==> src/rtl/spi_slave_pkg.sv <==
// Shared SPI definitions: responder FSM encoding and the SPI mode edge table.
// Latency: none (types and constant functions only).
// Backpressure: not applicable.
package spi_slave_pkg;

  typedef enum logic {
    ST_IDLE   = 1'b0,
    ST_ACTIVE = 1'b1
  } state_t;

  // Mode table shared with the initiator: 1 when data is sampled on the
  // rising SCLK edge. Modes 0 and 3 sample on rise, modes 1 and 2 on fall.
  function automatic logic sample_on_rise(input logic cpol, input logic cpha);
    return cpol ~^ cpha;
  endfunction

endpackage

==> src/rtl/spi_slave_sync.sv <==
// N-stage synchronizer for one asynchronous pin, with a history flop for edge detect.
// Latency: STAGES cycles to q; rise/fall are valid in the cycle q changes.
// Backpressure: none; free-running on every clock.
module spi_slave_sync #(
  parameter int   STAGES  = 2,
  parameter logic RST_VAL = 1'b0
) (
  input  logic c,
  input  logic rst,
  input  logic d,
  output logic q,
  output logic rise,
  output logic fall
);

  logic [STAGES-1:0] chain;
  logic              hist;

  // Shift the pin through the synchronizer and keep one cycle of history.
  always_ff @(posedge c) begin
    if (rst) begin
      chain <= {STAGES{RST_VAL}};
      hist  <= RST_VAL;
    end else begin
      chain <= {chain[STAGES-2:0], d};
      hist  <= chain[STAGES-1];
    end
  end

  assign q    = chain[STAGES-1];
  assign rise = q & ~hist;
  assign fall = ~q & hist;

endmodule

==> src/rtl/spi_slave.sv <==
// SPI responder: oversampled SCLK/MOSI/CS, W-bit words shifted MSB first both ways.
// Latency: rx_valid SYNC_STAGES+2 cycles after the last sampling SCLK edge at the pin.
// Backpressure: none; the master paces everything, txd must be ready when tx_load pulses.
module spi_slave
  import spi_slave_pkg::*;
#(
  parameter int W           = 8,
  parameter int CPOL        = 1,
  parameter int CPHA        = 1,
  parameter int SYNC_STAGES = 2
) (
  input  logic         c,
  input  logic         rst,
  input  logic         sclk,
  input  logic         mosi,
  input  logic         cs,
  output logic         miso,
  output logic         miso_oe,
  input  logic [W-1:0] txd,
  output logic         tx_load,
  output logic [W-1:0] rxd,
  output logic         rx_valid,
  output logic         aborted,
  output logic         busy
);

  localparam int            CW          = $clog2(W + 1);
  localparam logic [CW-1:0] W_CNT       = CW'(W);
  localparam logic          SAMPLE_RISE = sample_on_rise(1'(CPOL), 1'(CPHA));
  localparam logic          CPHA_B      = 1'(CPHA);

  logic sclk_s, sclk_rise, sclk_fall;
  logic mosi_s, mosi_rise, mosi_fall;
  logic cs_s, cs_rise, cs_fall;
  logic sample_edge, drive_edge;
  logic unused_sync;

  state_t        state_q, state_d;
  logic [CW-1:0] bit_cnt_q, bit_cnt_d;
  logic [W-1:0]  rx_shift_q, rx_shift_d;
  logic [W-1:0]  tx_shift_q, tx_shift_d;
  logic [W-1:0]  rxd_d;
  logic          rx_valid_d, tx_load_d, aborted_d;
  // hold: next drive edge must not shift (CPHA=1 word start)
  // reload: next drive edge fetches a fresh word from txd
  logic          hold_q, hold_d;
  logic          reload_q, reload_d;

  spi_slave_sync #(.STAGES(SYNC_STAGES), .RST_VAL(1'(CPOL))) u_sync_sclk (
    .c(c), .rst(rst), .d(sclk), .q(sclk_s), .rise(sclk_rise), .fall(sclk_fall)
  );
  spi_slave_sync #(.STAGES(SYNC_STAGES), .RST_VAL(1'b0)) u_sync_mosi (
    .c(c), .rst(rst), .d(mosi), .q(mosi_s), .rise(mosi_rise), .fall(mosi_fall)
  );
  spi_slave_sync #(.STAGES(SYNC_STAGES), .RST_VAL(1'b1)) u_sync_cs (
    .c(c), .rst(rst), .d(cs), .q(cs_s), .rise(cs_rise), .fall(cs_fall)
  );

  assign unused_sync = ^{sclk_s, mosi_rise, mosi_fall};
  assign sample_edge = SAMPLE_RISE ? sclk_rise : sclk_fall;
  assign drive_edge  = SAMPLE_RISE ? sclk_fall : sclk_rise;

  // Next-state and next-output logic for the responder.
  always_comb begin
    state_d    = state_q;
    bit_cnt_d  = bit_cnt_q;
    rx_shift_d = rx_shift_q;
    tx_shift_d = tx_shift_q;
    rxd_d      = rxd;
    rx_valid_d = 1'b0;
    tx_load_d  = 1'b0;
    aborted_d  = 1'b0;
    hold_d     = hold_q;
    reload_d   = reload_q;

    // Word delivery runs in either state so a word completed together with
    // CS release is still handed over.
    if (bit_cnt_q == W_CNT) begin
      rxd_d      = rx_shift_q;
      rx_valid_d = 1'b1;
      bit_cnt_d  = '0;
      if (state_q == ST_ACTIVE) begin
        reload_d = 1'b1;
        hold_d   = CPHA_B;
      end
    end

    case (state_q)
      ST_IDLE: begin
        if (cs_fall) begin
          state_d    = ST_ACTIVE;
          tx_shift_d = txd;
          tx_load_d  = 1'b1;
          bit_cnt_d  = '0;
          hold_d     = CPHA_B;
          reload_d   = 1'b0;
        end
      end
      ST_ACTIVE: begin
        if (sample_edge && bit_cnt_q != W_CNT) begin
          rx_shift_d = {rx_shift_q[W-2:0], mosi_s};
          bit_cnt_d  = bit_cnt_q + CW'(1);
        end
        if (drive_edge) begin
          if (reload_q) begin
            tx_shift_d = txd;
            tx_load_d  = 1'b1;
          end else if (!hold_q) begin
            tx_shift_d = tx_shift_q << 1;
          end
          hold_d   = 1'b0;
          reload_d = 1'b0;
        end
        if (cs_rise) begin
          state_d = ST_IDLE;
          // A count of W here means the word just completed: deliver, not abort.
          if (bit_cnt_d != '0 && bit_cnt_d != W_CNT) begin
            aborted_d = 1'b1;
            bit_cnt_d = '0;
          end
          hold_d   = 1'b0;
          reload_d = 1'b0;
        end
      end
      default: state_d = ST_IDLE;
    endcase
  end

  // State and registered outputs.
  always_ff @(posedge c) begin
    if (rst) begin
      state_q    <= ST_IDLE;
      bit_cnt_q  <= '0;
      rx_shift_q <= '0;
      tx_shift_q <= '0;
      hold_q     <= 1'b0;
      reload_q   <= 1'b0;
      rxd        <= '0;
      rx_valid   <= 1'b0;
      tx_load    <= 1'b0;
      aborted    <= 1'b0;
    end else begin
      state_q    <= state_d;
      bit_cnt_q  <= bit_cnt_d;
      rx_shift_q <= rx_shift_d;
      tx_shift_q <= tx_shift_d;
      hold_q     <= hold_d;
      reload_q   <= reload_d;
      rxd        <= rxd_d;
      rx_valid   <= rx_valid_d;
      tx_load    <= tx_load_d;
      aborted    <= aborted_d;
    end
  end

  assign miso_oe = (state_q == ST_ACTIVE);
  assign miso    = (state_q == ST_ACTIVE) & tx_shift_q[W-1];
  assign busy    = ~cs_s;

endmodule

==> config.mk <==
export PLATFORM = asap7
export DESIGN_NAME = spi_slave
export DESIGN_NICKNAME = d
export VERILOG_FILES = /design/src/rtl/spi_slave_pkg.sv /design/src/rtl/spi_slave_sync.sv /design/src/rtl/spi_slave.sv
export SDC_FILE = /design/constraint.sdc
export NUM_CORES = 1
export LEC_CHECK = 0
export BUFFER_PORTS_ARGS = -buffer_cell BUFx2_ASAP7_75t_R
export CORE_MARGIN = 1
export CORE_UTILIZATION = 59
export CORNER = TC
export CTS_BUF_LIST = BUFx4_ASAP7_75t_R BUFx8_ASAP7_75t_R
export DETAILED_ROUTE_END_ITERATION = 10
export PLACE_DENSITY = 0.84
export SYNTH_ARGS = -nofsm -noshare
export SYNTH_HDL_FRONTEND = slang
export SYNTH_SLANG_ARGS = --single-unit
==> constraint.sdc <==
# times in ps, capacitances in fF
create_clock -name c -period 280 [get_ports c]
set_input_delay 56 -clock c [delete_from_list [all_inputs] [get_ports c]]
set_output_delay 56 -clock c [all_outputs]
set_load 1 [all_outputs]
; Yosys cells after proc, flatten, opt, wreduce, memory -nomap -nowiden
; Cells that the tools add are included.
[classes]
add_sub_neg = 1
mul = 0
div_mod_pow = 0
order_cmp = 0
n_eq_ne = 6
n_shift = 0
muxes = 32
bitwise_logic = 11
reduce_logical = 6
[ops]
columns = op, n
row1 = $mux W8, 4
row2 = $mux W4, 6
row3 = $mux W1, 16
row4 = $pmux W8 S2, 1
row5 = $ne A4 B4 Y1 const B, 2
row6 = $pmux W1 S2, 4
row7 = $pmux W4 S2, 1
row8 = $not A1 Y1, 6
row9 = $and A1 B1 Y1, 5
row10 = $add A4 B1 Y4 const B, 1
row11 = $eq A4 B4 Y1 const B, 1
row12 = $ne A2 B2 Y1 const B, 2
row13 = $reduce_bool A4 Y1, 1
row14 = $ne A3 B2 Y1 const B, 1
row15 = $reduce_and A3 Y1, 1
row16 = $reduce_or A3 Y1, 1
row17 = $logic_and A1 B1 Y1, 2
row18 = $reduce_and A2 Y1, 1
[totals]
ff_bits = 42
latch_bits = 0
mem_bits_rw = 0
rom_bits = 0
output_inout_bits = 14
word_cells = 71
n_memories = 0

; Depth between registers and ports, before layout
; Gate-level depths: netlist of the first run.
[depth]
depth_word = 10
mapped_depth = 7

; Modules after synthesis
; Synthesis of the first run repeated with hierarchy kept, for this count alone.
[hier_totals]
cells_unflattened = 207
hier_area_um2 = 28.373
[by_module_without_submodules]
columns = mod, n_inst, cells_each, area_per_inst_um2, seq_area_each_um2
row1 = spi_slave, 1, 177, 23.867, 9.914
row2 = spi_slave_sync, 3, 10, 1.502, 0.875

; Worst setup path after synthesis of the first run
; No wires, ideal clock.
[synth_timing]
kind = reg2reg
start = register bit_cnt_q[0]
end = register bit_cnt_q[0]
setup_time_ps = 20.2
arrival_time_ps = 228.7
required_time_ps = 259.8
path_slack_ps = 31.1
stages_incl_launch_ff = 7
synth_period_minus_slack_ps = 248.9
cell_sequence = DFFHQNx1 AND3x4 BUFx12f AND2x4 OR4x1 OA211x2 NOR2x2
[synth_via]
elab_chain_len = 9
[synth_lines]
columns = item, line
row1 = "start, declared", spi_slave.sv:39  ; logic [CW-1:0] bit_cnt_q, bit_cnt_d;
row2 = "start signal, assigned", spi_slave.sv:144  ; bit_cnt_q <= bit_cnt_d;
row3 = "parallel branches: the longest is 8 deep, another holds $add A4 B1 Y4", -
row4 = $pmux W4 S2 (*), spi_slave.sv:88  ; case (state_q)
; Mark *: on every way between the ends. The select of a mux whose other input is x is not followed.
; A chain may end at the register's enable or synchronous reset.

; Final worst setup path of the first run
[layout_timing]
start = register state_q, in the netlist miso_oe
end = register tx_shift_q[0]
[layout_via]
elab_chain_len = 3
[layout_lines]
columns = item, line
row1 = "start, declared", spi_slave.sv:38  ; state_t state_q, state_d;
row2 = "start signal, assigned", spi_slave.sv:143  ; state_q <= state_d;
row3 = $not A1 Y1 (no line), -
row4 = $ne A2 B2 Y1 (no line), -
row5 = $reduce_and A3 Y1 (no line), -
row6 = "end signal, assigned", spi_slave.sv:146  ; tx_shift_q <= tx_shift_d;
row7 = "end, declared", spi_slave.sv:41  ; logic [W-1:0] tx_shift_q, tx_shift_d;
; Parallel ways exist; a longest one is shown, timed or not.

==> results.toml, run 1 <==
[clock_tree]
postCtsResizedCells = 0
cts.root.buffer_cell = "BUFx4"
post_cts_setup_buffers = 0
tritoncts = "built"
cts.clk_slew.worst_paths_ps = 25
cts_hold_buf = 0
cts-htree-levels = 2
cts-root-to-sink-buffers = 2
cts_inserted_buffers = 5
worst_skew_pair.late_latency_ps = 56
clock_sink_count = 42

[sta]
finalSetupTns_ps = 0
timing.fmax_ghz = 3.98
timing_hold_violations_final = 0
setup-violations-final = 0
worst_slew_margin_relative_to_its_limit_pct = 71.7
finalCriticalPeriod_ps = 251
worst-slew-pin-transition_ps = 90.7
final_max_slew_viol_count = 0
skew_ps = 3.10
post-route-period-util_pct = 89.6
grt_setup_unrepaired = "no"
hold_slack_ps = 15.1

[global_routing]
grt.total_usage_pct = 6.80
grt_pass1_vias = 1612
first_pass_grt_wire_length_um = 687
grt_max_degree = 29
grt_remaining_overflow = 0

[route]
routed-wl-m4_um = 40
via_cell_ratio = 6.23
dr.first_iter.drc_count = 38
routed-via-count = 1752
drtAntennaViolNets = 0
detail_route.wirelength_um = 414
avgRoutedWirePerCell_um = 1.47
detail_route.drc_violations = 0
wl_m3_um = 200
wirelength_m2_um = 161
drt_first_pass_iters = 4

[cells_and_area]
design.final.nets = 245
design_area_um2 = 30.9
postLayoutCoreUtil_pct = 70.6
syn2layout_area_growth_pct = 12.5
final.fill_count = 241
post_route_cells_drive_above_1_share_pct = 38.2
final-seq-area_um2 = 12.2
diodes = 0
multi_input_comb_area_um2 = 12.4

[setup_path]
reg2reg_setup_slack_ps = 29
timing.critical_path.arrival_ps = 299
worstSetupPathType = "register to register"
timing.critical_path.required_ps = 328
cp_cell_sequence = "INVx8 > AND3x1 > OAI22x1 > BUFx3 > AO32x1 > AND2x2"
worst-r2r-cell-count = 6
worstReg2RegEnd = "tx_shift_q[0]$_SDFFE_PP0P_"
critPathMaxFanout = 15
worstReg2RegStart = "miso_oe$_SDFF_PP0_"
cp_slowest_stage_delay_ps = 92
crit_path_slowest_cell = "DFFHQNx1"
startpoint_class = "register"
worst-path-buf-inv = 2
cell_family_with_most_cp_delay = "flip-flops"
cp-end-kind = "register"

[place]
post-dp-hpwl_um = 297
portBuffers = 26
place_congestion = 0.485
dpl-instance-area_um2 = 30.0

[synth]
yosys.cell_count.top_type = "DFFHQNx1"
synth_warnings = 1
postSynthRegisterBits = 42
netlist_top_cells_count = "42 x DFFHQNx1, 26 x INVx1, 26 x OA211x2"
synth-async-reset-ratio_pct = 0
syn_inst = 202
dominantRegCellSynth = "DFFHQNx1"
synth_nets = 215
synth_top_area_share_pct = 44.6
synth.largest_area_cell = "DFFHQNx1"
synth_cell_types = 31
synth.avg_cell_area_um2 = 0.136
yosysSeqAreaShare_pct = 44.6
synth_top_cells_by_area = "DFFHQNx1 45%, OA211x2 11%, NAND2x1 6.7%"
netlist_area_um2 = 27.5

[power_and_ir_drop]
power.ir.vdd_worst_mv = 2.78
power_density_nw_per_um2 = 10500
total_leakage_power_nw = 29.5

[worst_hold_path]
worst_hold_startpoint = "mosi"
min_path_cells = 2
whs_endpoint = "u_sync_mosi.chain[0]$_SDFF_PP0_"
hp-class = "primary input to register"

[floorplan]
boundaryPins = 27
die_area_um2 = 77.8
fp.dieH_um = 8.82
initial_core_util_pct = 62.8
die-width_um = 8.82
placeable_core_region_um2 = 43.7
num_rows = 24

[outcome]
outcome = "finished, final reports clean"

[run]
maxCapViolCount = 0
==> sequential cells by signal, indices dropped and copies added, names as in the netlist <==
name / flops
aborted: 1
bit_cnt_q: 4
hold_q: 1
miso_oe: 1
reload_q: 1
rx_shift_q: 8
rx_valid: 1
rxd: 8
tx_load: 1
tx_shift_q: 8
u_sync_cs.chain: 2
u_sync_cs.hist: 1
u_sync_mosi.chain: 2
u_sync_sclk.chain: 2
u_sync_sclk.hist: 1
==> metal layers <==
layer | vias up | global-route usage (%) | share of wire [%]
M7 | - | 0 | 0
M6 | 0 | 0 | 0
M4 | 13 | 3.09 | 9.7
M5 | 0 | 1.78 | 2.9
M2 | 913 | 14.7 | 39
M3 | 86 | 13.4 | 48
M1 | 740 | - | -
==> cell usage in the layout, fill, tap and decap left out, types with 2 or more instances in the layout <==
master	Yosys	final
AO21x1	17	17
DFFHQNx1	42	42
NAND2x1	21	21
AND3x1	6	6
OA21x2	3	3
AND3x4	2	2
BUFx3	0	7
AND2x2	5	5
NOR2x1	12	12
OR4x1	3	3
BUFx4	0	6
AO32x1	2	2
OA211x2	26	26
OR2x2	5	5
NAND2x2	2	2
OR3x1	7	7
BUFx2	5	26
INVx1	26	26
OAI21x1	2	2
==> worst reg2reg max path, delay by kind of cell, from the launching register on <==
family                 cells  stage delay, ps
AND/OR/NAND/NOR            2              46
flip-flops                 1              92
AO/OA/AOI/OAI              2              49
buffers and inverters      2              55
==> worst max-delay path by stage <==
stage / start / to / slack, ps / cells after the start
floorplan: bit_cnt_q[0]$_SDFF_PP0_ / bit_cnt_q[0]$_SDFF_PP0_ / 31 / 6
global placement: miso_oe$_SDFF_PP0_ / tx_shift_q[0]$_SDFFE_PP0P_ / 32 / 6
detailed placement: miso_oe$_SDFF_PP0_ / tx_shift_q[0]$_SDFFE_PP0P_ / 28 / 6
CTS: miso_oe$_SDFF_PP0_ / miso_oe / 30 / 2
global route: miso_oe$_SDFF_PP0_ / tx_shift_q[0]$_SDFFE_PP0P_ / 24 / 6
finish: miso_oe$_SDFF_PP0_ / tx_shift_q[0]$_SDFFE_PP0P_ / 29 / 6
==> power breakdown <==
group	internal (mW)	switching, mW
logic	0.0123	0.0126
registers	0.182	0.00405
clock network	0.0532	0.0596
total	0.247	0.0762
==> area by class of cell <==
cell class                 instances  share of cell area, %
clock inverter                     1                  0.378
multi-input combinational        121                   40.1
clock buffer                       7                   2.55
sequential                        42                   39.7
tap                               48                   4.53
inverter                          29                   4.67
timing repair buffer              33                   8.12
==> cell families (layout without fill, tap and decap cells) <==
| family | after synthesis | in the layout | synth area share, % |
|---|---|---|---|
| buffers and inverters | 39 | 70 | 10.3 |
| and+or+nand+nor | 66 | 66 | 22.9 |
| DFF | 42 | 42 | 44.6 |
| AOI/OAI and AO/OA | 55 | 55 | 22.1 |
==> per-stage QoR <==
step | setup slack [ps] | power (mW) | instances
2_1_floorplan | 31.1 | 0.213 | 202
3_5_place_dp | 28.2 | 0.218 | 273
4_1_cts | 29.7 | 0.325 | 281
5_1_grt | 23.9 | 0.330 | 281
6_report | 29.0 | 0.323 | 281
3_3_place_gp | 31.8 | 0.218 | 273
Note: power is estimated with default switching activity, not from simulation.
==> run 2: changes to the inputs <==
- CTS_BUF_LIST: BUFx4_ASAP7_75t_R BUFx8_ASAP7_75t_R -> BUFx4_ASAP7_75t_R
==> run 2 against run 1 <==
Sequential power is essentially flat; hold slack lost 0.42 ps; via count shrank 2.1%; cell count is the same; worst setup slack lost 0.23 ps; non-clock buffer count is the same; design area shrank 0.38%.
==> results.toml, run 2 (same netlist as run 1, synthesis figures left out) <==
[global_routing]
first_pass_grt_wire_length_um = 680
grt_max_degree = 29
grt_pass1_vias = 1609
grt.total_usage_pct = 6.69
grt_remaining_overflow = 0

[sta]
finalWorstSetupSlack_ps = 28.8
setup-violations-final = 0
timing_hold_violations_final = 0
worst_slew_margin_relative_to_its_limit_pct = 71.7
hold_slack_ps = 14.6
final_max_slew_viol_count = 0
finalSetupTns_ps = 0
post-route-period-util_pct = 89.7
skew_ps = 3.37
finalCriticalPeriod_ps = 251
grt_setup_unrepaired = "no"
timing.fmax_ghz = 3.98
worst-slew-pin-transition_ps = 90.6

[outcome]
outcome = "finished, final reports clean"

[floorplan]
die-width_um = 8.82
num_rows = 24
initial_core_util_pct = 62.8
fp.dieH_um = 8.82
placeable_core_region_um2 = 43.7
boundaryPins = 27
die_area_um2 = 77.8

[setup_path]
worst-path-buf-inv = 2
cp_slowest_stage_delay_ps = 92
critPathMaxFanout = 15
startpoint_class = "register"
cell_family_with_most_cp_delay = "flip-flops"
crit_path_slowest_cell = "DFFHQNx1"
timing.critical_path.required_ps = 328
timing.critical_path.arrival_ps = 299
cp-end-kind = "register"
worstSetupPathType = "register to register"
cp_cell_sequence = "INVx8 > AND3x1 > OAI22x1 > BUFx3 > AO32x1 > AND2x2"

[clock_tree]
post_cts_setup_buffers = 0
cts-htree-levels = 2
cts_hold_buf = 0
cts.root.buffer_cell = "BUFx4"
clock_sink_count = 42
tritoncts = "built"
cts_inserted_buffers = 5
worst_skew_pair.late_latency_ps = 56
cts.clk_slew.worst_paths_ps = 26
postCtsResizedCells = 0
cts-root-to-sink-buffers = 2

[cells_and_area]
layout_commonest_cell = "DFFHQNx1"
mostFrequentLayoutCells = "42 x DFFHQNx1, 26 x INVx1, 26 x OA211x2, 26 x BUFx2, 21 x NAND2x1"
post_route_cells_drive_above_1_share_pct = 38.2
syn2layout_area_growth_pct = 12.1
diodes = 0
design.final.nets = 245
top_regs = "rx_shift_q x8, rxd x8, tx_shift_q x8"
layout.cells.non_filler = 281

[place]
place_congestion = 0.485
post-dp-hpwl_um = 297
dpl_worst_slack_ps = 28.2
dp.cells = 273
portBuffers = 26

[power_and_ir_drop]
power.ir.vdd_worst_mv = 2.80
power_density_nw_per_um2 = 10200
internal_power_mw = 0.236
power_frac_seq_pct = 59.3
share_of_power_burned_in_the_clock_network_pct = 32.8
total_leakage_power_nw = 29.4
comb_power_share_pct = 7.9
net-switching-power_mw = 0.0770
power.switching_fraction_pct = 24.6

[route]
drtAntennaViolNets = 0
maxUsedRoutingLayer = "M5"
routed-wl-m4_um = 35
drt_first_pass_iters = 2
detail_route.drc_violations = 0
via_cell_ratio = 6.11
avgRoutedWirePerCell_um = 1.45
wl_m3_um = 196
wirelength_m2_um = 161
routed-via-count = 1716
dr.first_iter.drc_count = 27
detail_route.wirelength_um = 407

[run]
maxCapViolCount = 0

[worst_hold_path]
hp-class = "primary input to register"
==> run 2: cell types whose count changed in the layout (fill, tap and decap cells not counted) <==
cell	change
BUFx8	-1
INVx2	+1
==> run 2: worst paths after layout <==
check | to | from | slack, ps | cells after the start
max | tx_shift_q[0]$_SDFFE_PP0P_ | miso_oe$_SDFF_PP0_ | 29 | 6
min | u_sync_mosi.chain[0]$_SDFF_PP0_ | mosi | 15 | 2
max reg2reg | tx_shift_q[0]$_SDFFE_PP0P_ | miso_oe$_SDFF_PP0_ | 29 | 6
min reg2reg | u_sync_cs.chain[1]$_SDFF_PP1_ | u_sync_cs.chain[0]$_SDFF_PP1_ | 46 | 1
==> run 2: area by class of cell <==
class	instances	area, µm²
timing repair buffer	33	2.51
clock buffer	6	0.612
inverter	29	1.44
tap	48	1.40
sequential	42	12.2
fill	242	13.0
clock inverter	2	0.175
multi-input combinational	121	12.4
==> run 2: metrics by stage <==
step | cell area, µm² | power [mW] | utilization [%]
after floorplan | 27.5 | 0.213 | -
after global placement | 30.0 | 0.218 | 68.5
after detailed placement | 30.0 | 0.218 | 68.5
after global routing | 30.8 | 0.319 | 70.3
final | 30.8 | 0.313 | 70.3
after CTS | 30.8 | 0.314 | 70.3
==> run 2: layer usage <==
layer | GRT usage (%) | vias to the layer above
M1 | - | 740
M2 | 14.5 | 892
M3 | 13.1 | 71
M4 | 3.09 | 13
M5 | 1.78 | 0
M6 | 0 | 0
M7 | 0 | -
==> run 2: power groups by stage <==
| stage | registers, mW | clock network [mW] | logic (mW) |
|---|---|---|---|
| 6_report | 0.186 | 0.103 | 0.0248 |
| 5_1_grt | 0.186 | 0.107 | 0.0261 |
| 4_1_cts | 0.186 | 0.104 | 0.0249 |
| 3_5_place_dp | 0.193 | 0 | 0.0249 |
| 3_3_place_gp | 0.193 | 0 | 0.0247 |
| 2_1_floorplan | 0.192 | 0 | 0.0212 |
==> run 2: worst reg2reg max path: stages, from the launching register on <==
cell and delay, ps:
DFFHQNx1 92, INVx8 20, AND3x1 27, OAI22x1 14, BUFx3 36, AO32x1 34
AND2x2 20
